File: src/rtl/fetch_sequencer_if.sv
// rtl/fetch_sequencer_if.sv - instruction-memory and decode handshake bundle for fetch_sequencer
//
// Purpose: groups the two handshakes of the fetch sequencer.
//   ImemReq/ImemAddr/ImemAck/ImemData : one-outstanding request to instruction memory
//   InstrValid/Instr/InstrPC/DecStall : single-entry output slot towards decode
// Modports:
//   master : the fetch sequencer (drives request and decode slot)
//   slave  : memory/decode side (drives ack, data and stall)
interface fetch_sequencer_if #(
  parameter int ADDR_W = 32
);
  logic              ImemReq;
  logic [ADDR_W-1:0] ImemAddr;
  logic              ImemAck;
  logic [31:0]       ImemData;
  logic              InstrValid;
  logic [31:0]       Instr;
  logic [ADDR_W-3:0] InstrPC;
  logic              DecStall;

  modport master (
    output ImemReq, ImemAddr, InstrValid, Instr, InstrPC,
    input  ImemAck, ImemData, DecStall
  );

  modport slave (
    input  ImemReq, ImemAddr, InstrValid, Instr, InstrPC,
    output ImemAck, ImemData, DecStall
  );
endinterface

File: src/rtl/fetch_sequencer.sv
// rtl/fetch_sequencer.sv - single-outstanding instruction fetch sequencer with redirect handling
//
// Purpose: walks a word-address PC, issues one instruction-memory request at a
// time and hands fetched words to decode through a one-entry slot. Control-flow
// redirects (jump, jump-register, taken branch) retarget the PC; a redirect that
// lands while a request is in flight lets that request finish and drops its data.
// Ports:
//   clk, rst_n            : clock, asynchronous active-low reset
//   Branch, Zero, Jump, JR: control-flow strobes for the instruction at BasePC
//   BasePC                : word address of the control-flow instruction
//   Imm16, TargetInstr    : branch word offset, jump word target
//   Regrs                 : byte-address register value for JR
//   bus (master)          : instruction-memory and decode handshakes
module fetch_sequencer #(
  parameter int                ADDR_W    = 32,
  parameter logic [ADDR_W-1:0] RESET_VEC = ADDR_W'(32'h0040_0000)
) (
  input  logic                  clk,
  input  logic                  rst_n,
  input  logic                  Branch,
  input  logic                  Zero,
  input  logic                  Jump,
  input  logic                  JR,
  input  logic [ADDR_W-3:0]     BasePC,
  input  logic [15:0]           Imm16,
  input  logic [25:0]           TargetInstr,
  input  logic [ADDR_W-1:0]     Regrs,
  fetch_sequencer_if.master     bus
);

  localparam int PW = ADDR_W - 2;

  typedef enum logic [1:0] {
    IDLE    = 2'd0,
    BUSY    = 2'd1,
    DISCARD = 2'd2
  } state_t;

  state_t          state, state_n;
  logic [PW-1:0]   pc, pc_n;
  logic [PW-1:0]   tgt, tgt_n;
  logic            valid, valid_n;
  logic [31:0]     instr, instr_n;
  logic [PW-1:0]   instr_pc, instr_pc_n;

  logic            redirect;
  logic            slot_free;
  logic [PW-1:0]   target;
  logic [PW-1:0]   jump_tgt;
  logic [PW-1:0]   branch_tgt;
  logic            unused_bits;

  // Regrs is a byte address; its low two bits never reach the word PC.
  assign unused_bits = ^Regrs[1:0];

  assign redirect  = Jump | (Branch & ~Zero);
  assign slot_free = ~valid | ~bus.DecStall;

  // Pseudo-direct jump keeps the region bits of the jump instruction's PC.
  // At the narrowest width the 26-bit target already spans the whole PC.
  generate
    if (PW > 26) begin : g_jump_wide
      assign jump_tgt = {BasePC[PW-1:26], TargetInstr};
    end else begin : g_jump_narrow
      assign jump_tgt = TargetInstr;
    end
  endgenerate

  // Branch offset is relative to the instruction after the branch; the sum
  // wraps silently modulo the PC width.
  assign branch_tgt = BasePC + PW'(1) + {{(PW-16){Imm16[15]}}, Imm16};

  always_comb begin
    target = branch_tgt;
    if (Jump) begin
      target = JR ? Regrs[ADDR_W-1:2] : jump_tgt;
    end
  end

  always_ff @(posedge clk or negedge rst_n) begin
    if (!rst_n) begin
      state <= IDLE;
    end else begin
      state <= state_n;
    end
  end

  always_comb begin
    state_n    = state;
    pc_n       = pc;
    tgt_n      = tgt;
    valid_n    = valid;
    instr_n    = instr;
    instr_pc_n = instr_pc;

    // Decode consumes the slot; a fill in the same cycle below overrides this.
    if (valid && !bus.DecStall) begin
      valid_n = 1'b0;
    end

    case (state)
      IDLE: begin
        if (redirect) begin
          // Whatever sits in the slot is on the wrong path.
          pc_n    = target;
          valid_n = 1'b0;
        end else if (slot_free) begin
          state_n = BUSY;
        end
      end

      BUSY: begin
        if (bus.ImemAck) begin
          if (redirect) begin
            pc_n = target;
          end else begin
            instr_n    = bus.ImemData;
            instr_pc_n = pc;
            valid_n    = 1'b1;
            pc_n       = pc + PW'(1);
          end
          state_n = IDLE;
        end else if (redirect) begin
          // PC must keep driving the held address; park the target instead.
          tgt_n   = target;
          state_n = DISCARD;
        end
      end

      DISCARD: begin
        if (bus.ImemAck) begin
          pc_n    = redirect ? target : tgt;
          state_n = IDLE;
        end else if (redirect) begin
          tgt_n = target;
        end
      end

      default: begin
        state_n = IDLE;
      end
    endcase
  end

  always_ff @(posedge clk or negedge rst_n) begin
    if (!rst_n) begin
      pc       <= RESET_VEC[ADDR_W-1:2];
      tgt      <= '0;
      valid    <= 1'b0;
      instr    <= '0;
      instr_pc <= '0;
    end else begin
      pc       <= pc_n;
      tgt      <= tgt_n;
      valid    <= valid_n;
      instr    <= instr_n;
      instr_pc <= instr_pc_n;
    end
  end

  assign bus.ImemReq    = (state != IDLE);
  assign bus.ImemAddr   = {pc, 2'b00};
  assign bus.InstrValid = valid;
  assign bus.Instr      = instr;
  assign bus.InstrPC    = instr_pc;

endmodule

File: src/flat_wrapper.sv
// flat-port wrapper written by rule: the top's interface ports become plain ports
module fetch_sequencer_flat 
#(
  parameter int                ADDR_W    = 32,
  parameter logic [ADDR_W-1:0] RESET_VEC = ADDR_W'(32'h0040_0000)
)
  (clk, rst_n, Branch, Zero, Jump, JR, BasePC, Imm16, TargetInstr, Regrs, bus_ImemReq, bus_ImemAddr, bus_InstrValid, bus_Instr, bus_InstrPC, bus_ImemAck, bus_ImemData, bus_DecStall);
  fetch_sequencer_if #(.ADDR_W(ADDR_W)) bus_i ();
  input  logic clk;
  input  logic rst_n;
  input  logic Branch;
  input  logic Zero;
  input  logic Jump;
  input  logic JR;
  input  logic [ADDR_W-3:0] BasePC;
  input  logic [15:0] Imm16;
  input  logic [25:0] TargetInstr;
  input  logic [ADDR_W-1:0] Regrs;
  output wire logic [$bits(bus_i.ImemReq)-1:0] bus_ImemReq;
  output wire logic [$bits(bus_i.ImemAddr)-1:0] bus_ImemAddr;
  output wire logic [$bits(bus_i.InstrValid)-1:0] bus_InstrValid;
  output wire logic [$bits(bus_i.Instr)-1:0] bus_Instr;
  output wire logic [$bits(bus_i.InstrPC)-1:0] bus_InstrPC;
  input wire logic [$bits(bus_i.ImemAck)-1:0] bus_ImemAck;
  input wire logic [$bits(bus_i.ImemData)-1:0] bus_ImemData;
  input wire logic [$bits(bus_i.DecStall)-1:0] bus_DecStall;
  assign bus_ImemReq = bus_i.ImemReq;
  assign bus_ImemAddr = bus_i.ImemAddr;
  assign bus_InstrValid = bus_i.InstrValid;
  assign bus_Instr = bus_i.Instr;
  assign bus_InstrPC = bus_i.InstrPC;
  assign bus_i.ImemAck = bus_ImemAck;
  assign bus_i.ImemData = bus_ImemData;
  assign bus_i.DecStall = bus_DecStall;
  fetch_sequencer #(.ADDR_W(ADDR_W), .RESET_VEC(RESET_VEC)) u_core (.clk(clk), .rst_n(rst_n), .Branch(Branch), .Zero(Zero), .Jump(Jump), .JR(JR), .BasePC(BasePC), .Imm16(Imm16), .TargetInstr(TargetInstr), .Regrs(Regrs), .bus(bus_i));
endmodule
File: config.mk
export PLATFORM = asap7
export DESIGN_NAME = fetch_sequencer_flat
export DESIGN_NICKNAME = d
export VERILOG_FILES = /design/src/rtl/fetch_sequencer_if.sv /design/src/rtl/fetch_sequencer.sv /design/src/flat_wrapper.sv
export SDC_FILE = /design/constraint.sdc
export NUM_CORES = 1
export LEC_CHECK = 0
export BUFFER_PORTS_ARGS = -buffer_cell BUFx3_ASAP7_75t_R
export CAP_MARGIN = 20
export CORE_UTILIZATION = 40
export CORNER = BC
export CTS_BUF_LIST = BUFx4_ASAP7_75t_R BUFx8_ASAP7_75t_R
export DETAILED_ROUTE_END_ITERATION = 10
export SLEW_MARGIN = 30
export SYNTH_ARGS = -nofsm -noshare
export SYNTH_HDL_FRONTEND = slang
export SYNTH_SLANG_ARGS = --single-unit
File: constraint.sdc
# times in ps, capacitances in fF
create_clock -name clk -period 340 [get_ports clk]
set_input_delay 51 -clock clk [delete_from_list [all_inputs] [get_ports clk]]
set_output_delay 51 -clock clk [all_outputs]
set_load 0.5 [all_outputs]
File: asap7_excerpts/config.mk
# From asap7/config.mk (excerpt)
# The design's config.mk overrides what is set with ?=.
export DONT_USE_CELLS          = *x1p*_ASAP7* *xp*_ASAP7*
export DONT_USE_CELLS          += SDF* ICG*
export MIN_ROUTING_LAYER       ?= M2
export MIN_CLK_ROUTING_LAYER   ?= M4
export MAX_ROUTING_LAYER       ?= M7
File: asap7_excerpts/tech.lef
# From asap7/lef/asap7_tech_1x_201209.lef (excerpt)
LAYER M1
  TYPE ROUTING ;
  DIRECTION VERTICAL ;
  PITCH 0.036 ;
  WIDTH 0.018 ;
END M1
LAYER M2
  TYPE ROUTING ;
  DIRECTION HORIZONTAL ;
  WIDTH 0.018 ;
  PITCH 0.045 0.036 ;
END M2
LAYER M3
  TYPE ROUTING ;
  DIRECTION VERTICAL ;
  PITCH 0.036 ;
  WIDTH 0.018 ;
END M3
LAYER M4
  TYPE ROUTING ;
  DIRECTION HORIZONTAL ;
  PITCH 0.048 ;
  WIDTH 0.024 ;
END M4
LAYER M5
  TYPE ROUTING ;
  DIRECTION VERTICAL ;
  PITCH 0.048 ;
  WIDTH 0.024 ;
END M5
LAYER M6
  TYPE ROUTING ;
  DIRECTION HORIZONTAL ;
  PITCH 0.064 ;
  WIDTH 0.032 ;
END M6
LAYER M7
  TYPE ROUTING ;
  DIRECTION VERTICAL ;
  PITCH 0.064 ;
  WIDTH 0.032 ;
  TYPE ROUTING ;
  DIRECTION VERTICAL ;
END M7
# From asap7/lef/asap7sc7p5t_28_R_1x_220121a.lef (excerpt)
SITE asap7sc7p5t
  CLASS CORE ;
  SIZE 0.054 BY 0.270 ;
END asap7sc7p5t
File: asap7_excerpts/setRC.tcl
# From asap7/setRC.tcl (excerpt)
# Resistance in kohm and capacitance in fF, per um of wire. Final timing uses extracted values instead.
set_layer_rc -layer M2 -resistance 4.62311E-02 -capacitance 1.84542E-01
set_layer_rc -layer M3 -resistance 3.63251E-02 -capacitance 1.53955E-01
set_layer_rc -layer M4 -resistance 2.03083E-02 -capacitance 1.89434E-01
set_layer_rc -layer M5 -resistance 1.93005E-02 -capacitance 1.71593E-01
set_layer_rc -layer M6 -resistance 1.18619E-02 -capacitance 1.76146E-01
set_layer_rc -layer M7 -resistance 1.25311E-02 -capacitance 1.47030E-01
set_wire_rc -signal -resistance 3.23151E-02 -capacitance 1.73323E-01
set_wire_rc -clock -resistance 5.13971E-02 -capacitance 1.44549E-01
File: asap7_excerpts/cells.lib
/* An excerpt, not the whole library; the values are those that the flow read. It holds, for a
   selection of cell families, the type with the most instances after synthesis of run 1. It also
   covers part of the worst setup path after layout of run 1. Delay tables are given for some arcs
   of that path, cut to the rows and columns near its slews and loads. Of an arc's conditions, only
   those that set its delay on the path are kept. Units and nominal conditions, the same in each
   file, are given once. Other cells, attributes and tables are omitted. */
/* asap7/lib/NLDM/asap7sc7p5t_AO_RVT_FF_nldm_211120.lib.gz */
library (asap7sc7p5t_AO_RVT_FF_nldm_211120) {
  delay_model : table_lookup;
  capacitive_load_unit (1,ff);
  leakage_power_unit : "1pW";
  time_unit : "1ps";
  voltage_unit : "1V";
  nom_temperature : 0;
  nom_voltage : 0.77;
  operating_conditions (PVT_0P77V_0C) {
    process : 1;
    temperature : 0;
    voltage : 0.77;
  }
  cell (AO21x1_ASAP7_75t_R) {
    area : 0.08748;
    leakage_power () {
      value : 82.0151;
    }
    pin (Y) {
      direction : output;
      function : "(A1 * A2) + (B)";
    }
    pin (A1) {
      direction : input;
      capacitance : 0.620008;
      rise_capacitance : 0.620008;
      fall_capacitance : 0.611597;
    }
    pin (A2) {
      direction : input;
      capacitance : 0.634173;
      rise_capacitance : 0.634173;
      fall_capacitance : 0.634001;
    }
    pin (B) {
      direction : input;
      capacitance : 0.634463;
      rise_capacitance : 0.626818;
      fall_capacitance : 0.634463;
    }
  }
}
/* asap7/lib/NLDM/asap7sc7p5t_INVBUF_RVT_FF_nldm_220122.lib.gz */
library (asap7sc7p5t_INVBUF_RVT_FF_nldm_211120) {
  lu_table_template (delay_template_7x7_x1) {
    variable_1 : input_net_transition;
    variable_2 : total_output_net_capacitance;
  }
  cell (BUFx3_ASAP7_75t_R) {
    area : 0.08748;
    pin (Y) {
      direction : output;
      function : "A";
      timing () {
        related_pin : "A";
        timing_sense : positive_unate;
        timing_type : combinational;
        cell_fall (delay_template_7x7_x1) {
          index_1 ("10, 20, 40");
          index_2 ("2.88, 5.76");
          values ( \
            "15.4008, 18.1104", \
            "18.4813, 21.196", \
            "23.1935, 26.0286" \
          );
        }
      }
    }
    pin (A) {
      direction : input;
      capacitance : 0.693513;
      rise_capacitance : 0.693366;
      fall_capacitance : 0.693513;
    }
  }
  cell (INVx1_ASAP7_75t_R) {
    area : 0.04374;
    leakage_power () {
      value : 32.6162;
    }
    pin (Y) {
      direction : output;
      function : "!A";
    }
    pin (A) {
      direction : input;
      capacitance : 0.683716;
      rise_capacitance : 0.683678;
      fall_capacitance : 0.683716;
    }
  }
}
/* asap7/lib/NLDM/asap7sc7p5t_OA_RVT_FF_nldm_211120.lib.gz */
library (asap7sc7p5t_OA_RVT_FF_nldm_211120) {
  lu_table_template (delay_template_7x7_x1) {
    variable_1 : input_net_transition;
    variable_2 : total_output_net_capacitance;
  }
  cell (OA21x2_ASAP7_75t_R) {
    area : 0.10206;
    pin (Y) {
      direction : output;
      function : "(A1 * B) + (A2 * B)";
      timing () {
        related_pin : "B";
        timing_sense : positive_unate;
        timing_type : combinational;
        when : "(A1 * A2)";
        cell_fall (delay_template_7x7_x1) {
          index_1 ("5, 10, 20");
          index_2 ("1.44, 2.88");
          values ( \
            "12.4677, 14.5516", \
            "14.1352, 16.1933", \
            "17.1927, 19.2881" \
          );
        }
      }
    }
    pin (A1) {
      direction : input;
      capacitance : 0.618357;
      rise_capacitance : 0.61012;
      fall_capacitance : 0.618357;
    }
    pin (A2) {
      direction : input;
      capacitance : 0.64849;
      rise_capacitance : 0.64849;
      fall_capacitance : 0.648421;
    }
    pin (B) {
      direction : input;
      capacitance : 0.636321;
      rise_capacitance : 0.636321;
      fall_capacitance : 0.629252;
    }
  }
}
/* asap7/lib/NLDM/asap7sc7p5t_SIMPLE_RVT_FF_nldm_211120.lib.gz */
library (asap7sc7p5t_SIMPLE_RVT_FF_nldm_250407) {
  lu_table_template (delay_template_7x7) {
    variable_1 : input_net_transition;
    variable_2 : total_output_net_capacitance;
  }
  cell (AND2x2_ASAP7_75t_R) {
    area : 0.08748;
    pin (Y) {
      direction : output;
      function : "(A * B)";
      timing () {
        related_pin : "B";
        timing_sense : positive_unate;
        timing_type : combinational;
        cell_fall (delay_template_7x7) {
          index_1 ("5, 10");
          index_2 ("1.44, 2.88, 5.76");
          values ( \
            "13.9294, 16.1726, 19.993", \
            "15.5715, 17.8149, 21.6388" \
          );
        }
      }
    }
    pin (A) {
      direction : input;
      capacitance : 0.565527;
      rise_capacitance : 0.565527;
      fall_capacitance : 0.554236;
    }
    pin (B) {
      direction : input;
      capacitance : 0.577011;
      rise_capacitance : 0.576139;
      fall_capacitance : 0.577011;
    }
  }
  cell (OR3x1_ASAP7_75t_R) {
    area : 0.08748;
    pin (Y) {
      direction : output;
      function : "(A) + (B) + (C)";
      timing () {
        related_pin : "C";
        timing_sense : positive_unate;
        timing_type : combinational;
        cell_fall (delay_template_7x7) {
          index_1 ("5, 10");
          index_2 ("0.72, 1.44");
          values ( \
            "19.7481, 22.3152", \
            "20.6325, 23.1986" \
          );
        }
      }
    }
    pin (A) {
      direction : input;
      capacitance : 0.653695;
      rise_capacitance : 0.653695;
      fall_capacitance : 0.652467;
    }
    pin (B) {
      direction : input;
      capacitance : 0.613187;
      rise_capacitance : 0.60146;
      fall_capacitance : 0.613187;
    }
    pin (C) {
      direction : input;
      capacitance : 0.646268;
      rise_capacitance : 0.633163;
      fall_capacitance : 0.646268;
    }
  }
}
/* asap7/lib/NLDM/asap7sc7p5t_SEQ_RVT_FF_nldm_220123.lib */
library (asap7sc7p5t_SEQ_RVT_FF_nldm_220123) {
  cell (DFFASRHQNx1_ASAP7_75t_R) {
    area : 0.37908;
    leakage_power () {
      value : 190.671;
    }
    pin (QN) {
      direction : output;
      function : "IQN";
    }
    pin (CLK) {
      direction : input;
      capacitance : 0.503152;
      rise_capacitance : 0.503152;
      fall_capacitance : 0.502958;
    }
    pin (D) {
      direction : input;
      capacitance : 0.623429;
      rise_capacitance : 0.623429;
      fall_capacitance : 0.620511;
    }
    pin (RESETN) {
      direction : input;
      capacitance : 0.802909;
      rise_capacitance : 0.802909;
      fall_capacitance : 0.800303;
    }
    pin (SETN) {
      direction : input;
      capacitance : 1.16446;
      rise_capacitance : 1.16211;
      fall_capacitance : 1.16446;
    }
    ff (IQN,IQNN) {
      clear : "!SETN";
      clocked_on : "CLK";
      next_state : "!D";
      preset : "!RESETN";
    }
  }
}
* After elaboration in Yosys (flattened, before gate mapping)
Index checks and enable logic that the tools add are counted.
Widths: inputs -> output; s select.
** Word-level totals
- Register bits :: 125
- Bits of input ports :: 144
- Output and inout port bits :: 96
** Cells by class
- Add/sub/neg operators :: 3
- Equality and inequality tests :: 8
- Mux-type cells :: 19
- Bitwise gates (word level) :: 8
- Reductions and logical operators :: 10
** Operators with widths (number)
- $mux 30 :: 7
- $pmux 30 s3 :: 1
- $add 30x1->30 const B :: 2
- $add 30x30->30 :: 1
- $mux 2 :: 5
- $reduce_and 4->1 :: 2
- $ne 2x2->1 const B :: 3
- $pmux 2 s3 :: 1
- $not 1->1 :: 5
- $mux 1 :: 4
- $ne 2x1->1 const B :: 2
- $ne 3x2->1 const B :: 1
- $reduce_and 3->1 :: 1
- $reduce_bool 3->1 :: 1
- $eq 2x1->1 const B :: 1
- $eq 2x2->1 const B :: 1
- $logic_not 2->1 :: 1
- $or 1x1->1 :: 2
- $pmux 1 s2 :: 1
- $reduce_and 2->1 :: 1
- $reduce_bool 2->1 :: 1
- $reduce_or 2->1 :: 1
- $and 1x1->1 :: 1
- $logic_and 1x1->1 :: 1
- $logic_not 1->1 :: 1

* Longest topological paths before layout
Gate-level depths: netlist of run 1.
- Depth after elaboration :: 6
- Mapped depth :: 13
- Gate-level depth less buffers :: 12

* Worst setup path after synthesis of run 1
OpenSTA, ideal clock, no wires.
- Path kind :: register -> register
- From :: register u_core.pc[4]
- To :: register u_core.pc[29]
- Setup time :: 15.5 ps
- Data arrival time :: 313.0 ps
- Data required time :: 324.5 ps
- Setup slack :: 11.5 ps
- Stages on the path, launching flop included :: 12
- Clock period less this slack :: 328.5 ps
- Cells stage by stage :: DFFASRHQNx1 -> OR5x1 -> OR4x2 -> OR4x1 -> BUFx3 -> OR3x1 -> OR3x1 -> OR2x2 -> XNOR2x1 -> OA221x2 -> OA21x2 -> AOI22x1
** Between the ends
- Cells in the longest elaborated chain, start to end :: 4
** RTL lines
- start, declared :: line fetch_sequencer.sv:40 : logic [PW-1:0] pc, pc_n;
- start signal, assigned :: line fetch_sequencer.sv:147 : pc <= RESET_VEC[ADDR_W-1:2];
- start signal, assigned :: line fetch_sequencer.sv:153 : pc <= pc_n;
- $add 30x1->30 :: line fetch_sequencer.sv:120 : pc_n = pc + PW'(1);
- $mux 30 :: line fetch_sequencer.sv:114 : if (redirect) begin
- $mux 30 :: line fetch_sequencer.sv:113 : if (bus.ImemAck) begin
- $pmux 30 s3 :: line fetch_sequencer.sv:101 : case (state)
Every way passes these cells. The select of a mux whose other input is x is not followed.
A chain may end at the register's enable or synchronous reset.

* Final worst setup path of run 1
- From :: register u_core.pc[3]
- To :: register u_core.pc[21]
Same word-level chain as after synthesis.

* The excerpt's cells in the synthesized netlist of run 1
** Cells by type
- INVx1 :: number 136, area 5.949 µm²
- AO21x1 :: number 132, area 11.547 µm²
- DFFASRHQNx1 :: number 125, area 47.385 µm²
- AND2x2 :: number 120, area 10.498 µm²
- OA21x2 :: number 96, area 9.798 µm²
- OR3x1 :: number 36, area 3.149 µm²
- BUFx3 :: number 1, area 0.087 µm²
- types not in the excerpt (32) :: number 504, area 55.652 µm²
- all cells :: number 1150, area 144.065 µm²

* Worst setup path after layout of run 1, arc by arc
Extracted parasitics: loads include the wires, and delays are computed at the effective capacitance, not at the whole load.
** Launch
- Path kind :: register -> register
- Launch clock arrival :: 57.8 ps
** Arc by arc
- DFFASRHQNx1 :: pins CLK->QN, transitions rise->fall, wire delay to the input 0.0 ps, input transition 12.0 ps, output load 2.11 fF, cell delay 45.4 ps
- OR5x1 :: pins D->Y, transitions fall->fall, wire delay to the input 0.2 ps, input transition 23.3 ps, output load 3.81 fF, cell delay 44.9 ps
- OR4x2 :: pins C->Y, transitions fall->fall, wire delay to the input 0.5 ps, input transition 28.4 ps, output load 2.32 fF, cell delay 37.0 ps
- OR4x1 :: pins C->Y, transitions fall->fall, wire delay to the input 0.6 ps, input transition 15.1 ps, output load 1.51 fF, cell delay 29.9 ps
- BUFx3 :: pins A->Y, transitions fall->fall, wire delay to the input 0.1 ps, input transition 14.5 ps, output load 5.68 fF, cell delay 19.2 ps
- OR3x1 :: pins B->Y, transitions fall->fall, wire delay to the input 0.2 ps, input transition 13.3 ps, output load 3.20 fF, cell delay 28.5 ps
- OR2x2 :: pins B->Y, transitions fall->fall, wire delay to the input 0.2 ps, input transition 21.6 ps, output load 1.32 fF, cell delay 20.9 ps
- AND2x2 :: pins B->Y, transitions fall->fall, wire delay to the input 0.1 ps, input transition 8.2 ps, output load 0.71 fF, cell delay 13.8 ps
- OR3x1 :: pins C->Y, transitions fall->fall, wire delay to the input 0.1 ps, input transition 6.2 ps, output load 0.90 fF, cell delay 20.6 ps
- OA21x2 :: pins B->Y, transitions fall->fall, wire delay to the input 0.1 ps, input transition 9.9 ps, output load 0.59 fF, cell delay 12.9 ps
- OA211x2 :: pins A2->Y, transitions fall->fall, wire delay to the input 0.0 ps, input transition 8.0 ps, output load 1.59 fF, cell delay 23.3 ps
- AOI21x1 :: pins B->Y, transitions fall->rise, wire delay to the input 0.2 ps, input transition 11.6 ps, output load 0.67 fF, cell delay 9.3 ps
** End of the path
- Data arrival time :: 365.6 ps
- Data required time :: 381.9 ps
- Setup slack :: 16.3 ps

==> results of run 1 <==
state kept, by name (all words and copies together), names as in the netlist:
signal                 flops
u_core.bus.Instr          32
u_core.bus.InstrPC        30
u_core.pc                 30
u_core.tgt                30
u_core.state               2
u_core.bus.InstrValid      1
cell type report:
type	instances	share of cell area [%]
multi-input cells	818	48.4
flip-flops and latches	125	26.8
repair buffers	273	13.6
inverters	136	3.37
tie cells	127	3.14
well taps	138	2.28
clock buffers	23	2.11
clock inverters	8	0.280
cell families after synthesis:
group,after synthesis
other,2
adder cells (fa/ha/maj),10
AO/OA/AOI/OAI,385
AND/OR/NAND/NOR,359
buffers and inverters,205
XOR/XNOR,64
flip-flops,125
repair_timing:
item,CTS,global route
endpoints found under the setup margin,0,0
hold buffers,0,1
hold endpoints to repair,0,3
power breakdown:
group	total, mW	switching (mW)	internal [mW]
registers	0.982	0.153	0.830
logic	1.33	0.554	0.781
clock network	0.500	0.211	0.288
total	2.82	0.918	1.90
per-stage QoR:
stage,utilization [%],hold slack (ps),power (mW),cell area [sq um],setup WS [ps]
floorplan,-,25.2,1.90,150,11.5
global placement,49.0,39.2,2.32,172,4.72
detailed placement,49.0,40.2,2.33,172,3.30
CTS,50.2,1.86,2.83,177,18.4
global route,50.2,0.419,2.92,177,12.7
finish,50.2,4.89,2.82,177,16.3
final timing paths:
check | slack (ps) | from | to | cells after the start
worst max register to register | 16 | u_core.pc[3]$_DFFE_PN0P_ | u_core.pc[21]$_DFFE_PN0P_ | 11
worst max-delay path | 16 | u_core.pc[3]$_DFFE_PN0P_ | u_core.pc[21]$_DFFE_PN0P_ | 11
worst min-delay path | 5 | bus_ImemData[29] | u_core.bus.Instr[29]$_DFFE_PN0P_ | 2
max in group asynchronous | 238 | rst_n | u_core.bus.Instr[24]$_DFFE_PN0P_ | 3
min in group asynchronous | 8 | rst_n | u_core.bus.Instr[4]$_DFFE_PN0P_ | 2
worst min register to register | 40 | u_core.tgt[4]$_DFFE_PN0P_ | u_core.tgt[4]$_DFFE_PN0P_ | 1
layout by cell type (no fill, tap or decap), drive strengths merged, types with 9 or more instances in the layout:
master,Yosys,final
BUF,69,296
INV,136,144
AO21,132,132
DFFASRHQN,125,125
TIEHI,1,125
AND2,120,120
OA21,96,96
NAND2,77,77
OA211,39,39
AOI21,38,38
XOR2,36,36
OR3,36,36
NOR2,31,31
XNOR2,28,28
AND3,26,26
OR2,25,25
AO32,16,16
OAI21,15,15
OR4,13,13
AO221,12,12
AND4,12,12
MAJ,9,9
OA22,9,9
metal layers:
metal	vias to the layer above	track usage, %	share of wire (%)
M1	4509	-	-
M4	112	3.25	10
M2	6600	25.1	39
M7	-	0	0
M6	0	0	0
M5	2	2.03	2.7
M3	702	21.9	48
==> results.md, run 1 <==
- Status: finished, final reports clean
- Worst Skew: approximately 4 ps
- Sequential Area: about 47 sq um
- Netlist cell types: 39
- DP Wirelength: approximately 3100 um
- M3 Wirelength: ~1900 um
- YS warnings: 1
- Synth-to-layout area growth: 22.7%
- Area of the multi-input gates: between 80 and 90 sq um
- Critical-path cell list: OR5x1, OR4x2, OR4x1, BUFx3, OR3x1, OR2x2, AND2x2, OR3x1, OA21x2, OA211x2, AOI21x1
- Unrepaired setup endpoints after global routing: no
- Largest family of logic cells by synthesized area: compound AO/OA/AOI/OAI gates
- Full die area: about 440 sq um
- RD Place Congestion: ~0.61
- Clock tree root driver cell: BUFx4
- Top cell type's share of synthesized area: 32.9%
- Largest area contributor in the netlist: DFFASRHQNx1
- Cells after Synth: between 1,000 and 1,500
- Initial Util: 40.9%
- Drt wl/cell: around 2.4 um
- Setup Fix Bufs, Post-CTS: 0
- Port bufs: 235
- DRC errors left: 0
- Async SR Flop Fraction: 100%
- Pwr dens: 15,900 nW/um^2
- Post-CTS Resized: 0
- Leakage: between 100 and 150 nW
- Fill count: between 2,000 and 2,500
- Synthesized cell area: around 140 sq um
- Setup TNS: 0 ps
- Post-Layout Cell Count: between 1,500 and 2,000
- Routed WL: slightly below 4000 um
- Die Span Y: about 21 um
- Slowest stage delay, CP: about 45 ps
- Achievable Freq: about 3000 MHz
- Top-count cell post-synth: INVx1
- Clock transition at the registers of the reported paths: ~12 ps
- Total grt overflow: 0
- Adder-cell share of the synthesized area: less than 1%
- Seq/Total Area, Yosys: ~33%
- TritonCTS clock tree: built
- Peak fanout along the critical path: 6
- DRT M2 WL: about 1500 um
- Worst slew pin tran: about 150 ps
- Htree depth: 4
- Skew-Pair Late Insertion Delay: about 58 ps
- Post-synthesis compound-gate area fraction: approximately 29%
- Count of pins over their slew limit: 0
- Synth area leaders: DFFASRHQNx1 33%, AO21x1 8.0%, AND2x2 7.3%
- Die W: 21.0 um
- Count of clock tree sinks: between 100 and 150
- Core Footprint: about 350 sq um
- Final net count: roughly 1,600
- CTS buffer count: 17
- Inst Count DP: approximately 1,600
- Post-layout minimum cycle time: ~320 ps
- Number of global-route vias before repair: about 11,000
- WS Path Type: reg -> reg
- DR pass1 iterations: 4
- Setup-failing EPs final: 0
- CP dominant cell by count: OR3x1
- Via density: between 7 and 8
- Startpoint types: register
- CP Capture Type: register
- First-pass GRT wire length: between 5000 and 6000 um
- Ports: between 200 and 250
- Top Family by Delay on Critical Path: simple AND/OR/NAND/NOR gates
- Simple-Gate Fraction of Synth Area: between 20 and 25%
- Max Cap Viol: 0
- Routed Antenna Nets: 0
- Commonest cells in the netlist: 136 x INVx1, 132 x AO21x1, 125 x DFFASRHQNx1, 120 x AND2x2, 96 x OA21x2
- Via count: ~12,000
- Rel. slew slack: between 50% and 60%
- Synth Flop Type: DFFASRHQNx1
- FF+latch count, synth: 125
- Total GRT Usage: between 10% and 20%
- Fraction of layout cells with a size suffix above 1: around 45%
- Critical Path AT: between 300 and 400 ps
- Ant diodes: 0
- Worst VDD drop: ~0.0045 V
- Final hold violations: 0
- Average size of a mapped cell: 0.125 sq um
- Hold WC Path Type: in -> reg
- CTS max path bufs: 2
- Buf/Inv on CP: 1
- Area share of xor/xnor cells in the synthesized design: about 7.1%
- Largest net degree at the start of global routing: 47
- Crit path max-delay cell type: DFFASRHQNx1
- WL M4: just under 400 um
- Period utilization: a little over nine tenths
- Cell row count: 69
- Starting DRT DRC Count: roughly 250
- Critical Path RT: approximately 380 ps
Note: power is estimated with default switching activity, not from simulation.
==> run 2, diff against run 1 <==
--- a/config.mk
+++ b/config.mk
@@ -7,10 +7,11 @@
 export LEC_CHECK = 0
 export BUFFER_PORTS_ARGS = -buffer_cell BUFx3_ASAP7_75t_R
 export CAP_MARGIN = 20
-export CORE_UTILIZATION = 40
+export CORE_UTILIZATION = 46
 export CORNER = BC
 export CTS_BUF_LIST = BUFx4_ASAP7_75t_R BUFx8_ASAP7_75t_R
 export DETAILED_ROUTE_END_ITERATION = 10
+export PLACE_DENSITY = 0.7
 export SLEW_MARGIN = 30
 export SYNTH_ARGS = -nofsm -noshare
 export SYNTH_HDL_FRONTEND = slang
==> run 2 against run 1 <==
Non-clock buffer count up 17. Total power rose by 0.33%. Hold slack lost 1.1 ps. Utilization grew 7.3 points. Sequential share of layout area decreased by 0.22 points. Clock skew is 1.8 ps higher. Critical path type unchanged.
==> results.md, run 2 (same netlist as run 1, synthesis figures left out) <==
- Cell row count: 65
- Final hold violations: 0
- Routed WL: 3680 um
- Setup-failing EPs final: 0
- Worst VDD drop: approximately 0.0049 V
- WS Path Type: reg -> reg
- Crit path max-delay cell type: OR5x1
- Period utilization: ~95%
- Rel. slew slack: 53.2%
- Fraction of layout cells with a size suffix above 1: between 40% and 50%
- Via density: between 7 and 8
- Design Area, Final: 178 sq um
- Largest net degree at the start of global routing: 56
- Post-layout minimum cycle time: about 320 ps
- Startpoint types: register
- Hold WC Path Type: in -> reg
- Placed Area: between 150 and 200 sq um
- Number of global-route vias before repair: 10,600
- Initial Util: between 40% and 50%
- DR pass1 iterations: 4
- Ant diodes: 0
- CP dominant cell by count: OR3x1
- Full die area: between 300 and 400 sq um
- Routed Antenna Nets: 0
- RD Place Congestion: slightly below 0.6
- Buf/Inv on CP: 0
- Starting DRT DRC Count: between 300 and 400
- Max Cap Viol: 0
- Port bufs: around 240
- Pwr dens: between 15,000 and 20,000 nW/um^2
- Clock tree root driver cell: BUFx4
- Clock transition at the registers of the reported paths: between 10 and 15 ps
- Core Footprint: about 310 sq um
- Critical-path cell list: OR5x1, OR4x2, OR4x1, OR3x1, OR3x1, OR2x2, XNOR2x1, OA221x2, OA21x2, AOI22x1
- Critical Path AT: ~370 ps
- Count of pins over their slew limit: 0
- Setup TNS: 0 ps
- CP Capture Type: register
- Die Span Y: just under 20 um
- Via count: 12,000
- CTS max path bufs: 2
- Total GRT Usage: a little under an eighth
- Worst slew pin tran: around 150 ps
- Htree depth: 4
- First-pass GRT wire length: between 5000 and 6000 um
- Final net count: roughly 1,700
- CTS buffer count: 17
- Leakage: about 100 nW
- DRC errors left: 0
- Die W: 19.7 um
- Peak fanout along the critical path: 4
- Largest register FFs: 32
- Most common cell after layout, fill and taps aside: BUFx3
- Slowest stage delay, CP: about 45 ps
- GR M2 Demand/Resource: a little over a quarter
- Synth-to-layout area growth: 23.7%
- Total grt overflow: 0
- M4 Use GR: roughly 3.8%
- Unrepaired setup endpoints after global routing: no
- TritonCTS clock tree: built
- Achievable Freq: around 3100 MHz
- Ports: 240
- Count of clock tree sinks: 125
- DP Wirelength: slightly below 3000 um
- Overall Power: about 2.8 mW
- Status: finished, final reports clean
- Global route hottest layer: M2
- Fill count: 1,711
- Skew-Pair Late Insertion Delay: 60 ps
- Critical Path RT: 384 ps
- Drt wl/cell: between 2 and 2.5 um
- Post-CTS Resized: 0
- GR Util M3: between 20% and 30%
- Worst Skew: about 5.7 ps
- Top Family by Delay on Critical Path: simple AND/OR/NAND/NOR gates
- Most frequent cells in the layout: 260 x BUFx3, 136 x INVx1, 132 x AO21x1
## run 2: cell count changes in the layout (fill, tap and decap cells not counted)
cell,delta
INVx3,+4
INVx5,+2
BUFx2,+19
BUFx6f,+8
BUFx3,-10
BUFx4,-3
INVx2,-3
## run 2: what timing repair did
action / in CTS / in global routing
setup endpoints to repair: 0 / 0
setup buffers: 0 / 0
hold buffers: 0 / 20
endpoints found under the hold margin: 0 / 20
## run 2: through the flow
step	setup slack (ps)	cells	util (%)	hold slack, ps
global route	12.9	1657	57.5	0.0633
finish	16.0	1657	57.5	3.80
floorplan	11.5	1275	-	25.2
global placement	4.62	1606	55.7	39.2
CTS	19.7	1637	57.0	1.30
detailed placement	3.94	1606	55.7	39.7
## run 2: cell type report
type	instances	area [sq um]	area share, %
clock buffers	20	3.43	1.92
well taps	130	3.79	2.13
clock inverters	11	0.816	0.458
multi-input cells	818	85.6	48.0
repair buffers	290	25.7	14.4
flip-flops and latches	125	47.4	26.6
inverters	136	5.95	3.34
tie cells	127	5.55	3.12
## run 2: power breakdown
group | switching [mW] | internal [mW] | leakage, nW
Sequential | 0.149 | 0.830 | 14.9
Clock | 0.224 | 0.276 | 3.52
Combinational | 0.557 | 0.789 | 85.6
Total | 0.931 | 1.89 | 104
## run 2: routing by layer
layer / wire [um] / share of wire, %
M7: 0 / 0
M6: 0 / 0
M5: 108 / 2.9
M4: 469 / 13
M3: 1710 / 47
M2: 1390 / 38
## run 2: path summary, 6_finish.rpt
check,start,end,slack (ps),depth (start not counted)
max in group asynchronous,rst_n,u_core.tgt[20]$_DFFE_PN0P_,235,3
max reg2reg,u_core.pc[3]$_DFFE_PN0P_,u_core.pc[29]$_DFFE_PN0P_,16,10
max,u_core.pc[3]$_DFFE_PN0P_,u_core.pc[29]$_DFFE_PN0P_,16,10
min,bus_ImemData[12],u_core.bus.Instr[12]$_DFFE_PN0P_,4,2
min in group asynchronous,rst_n,u_core.bus.Instr[3]$_DFFE_PN0P_,12,2
min reg2reg,u_core.tgt[4]$_DFFE_PN0P_,u_core.tgt[4]$_DFFE_PN0P_,40,1
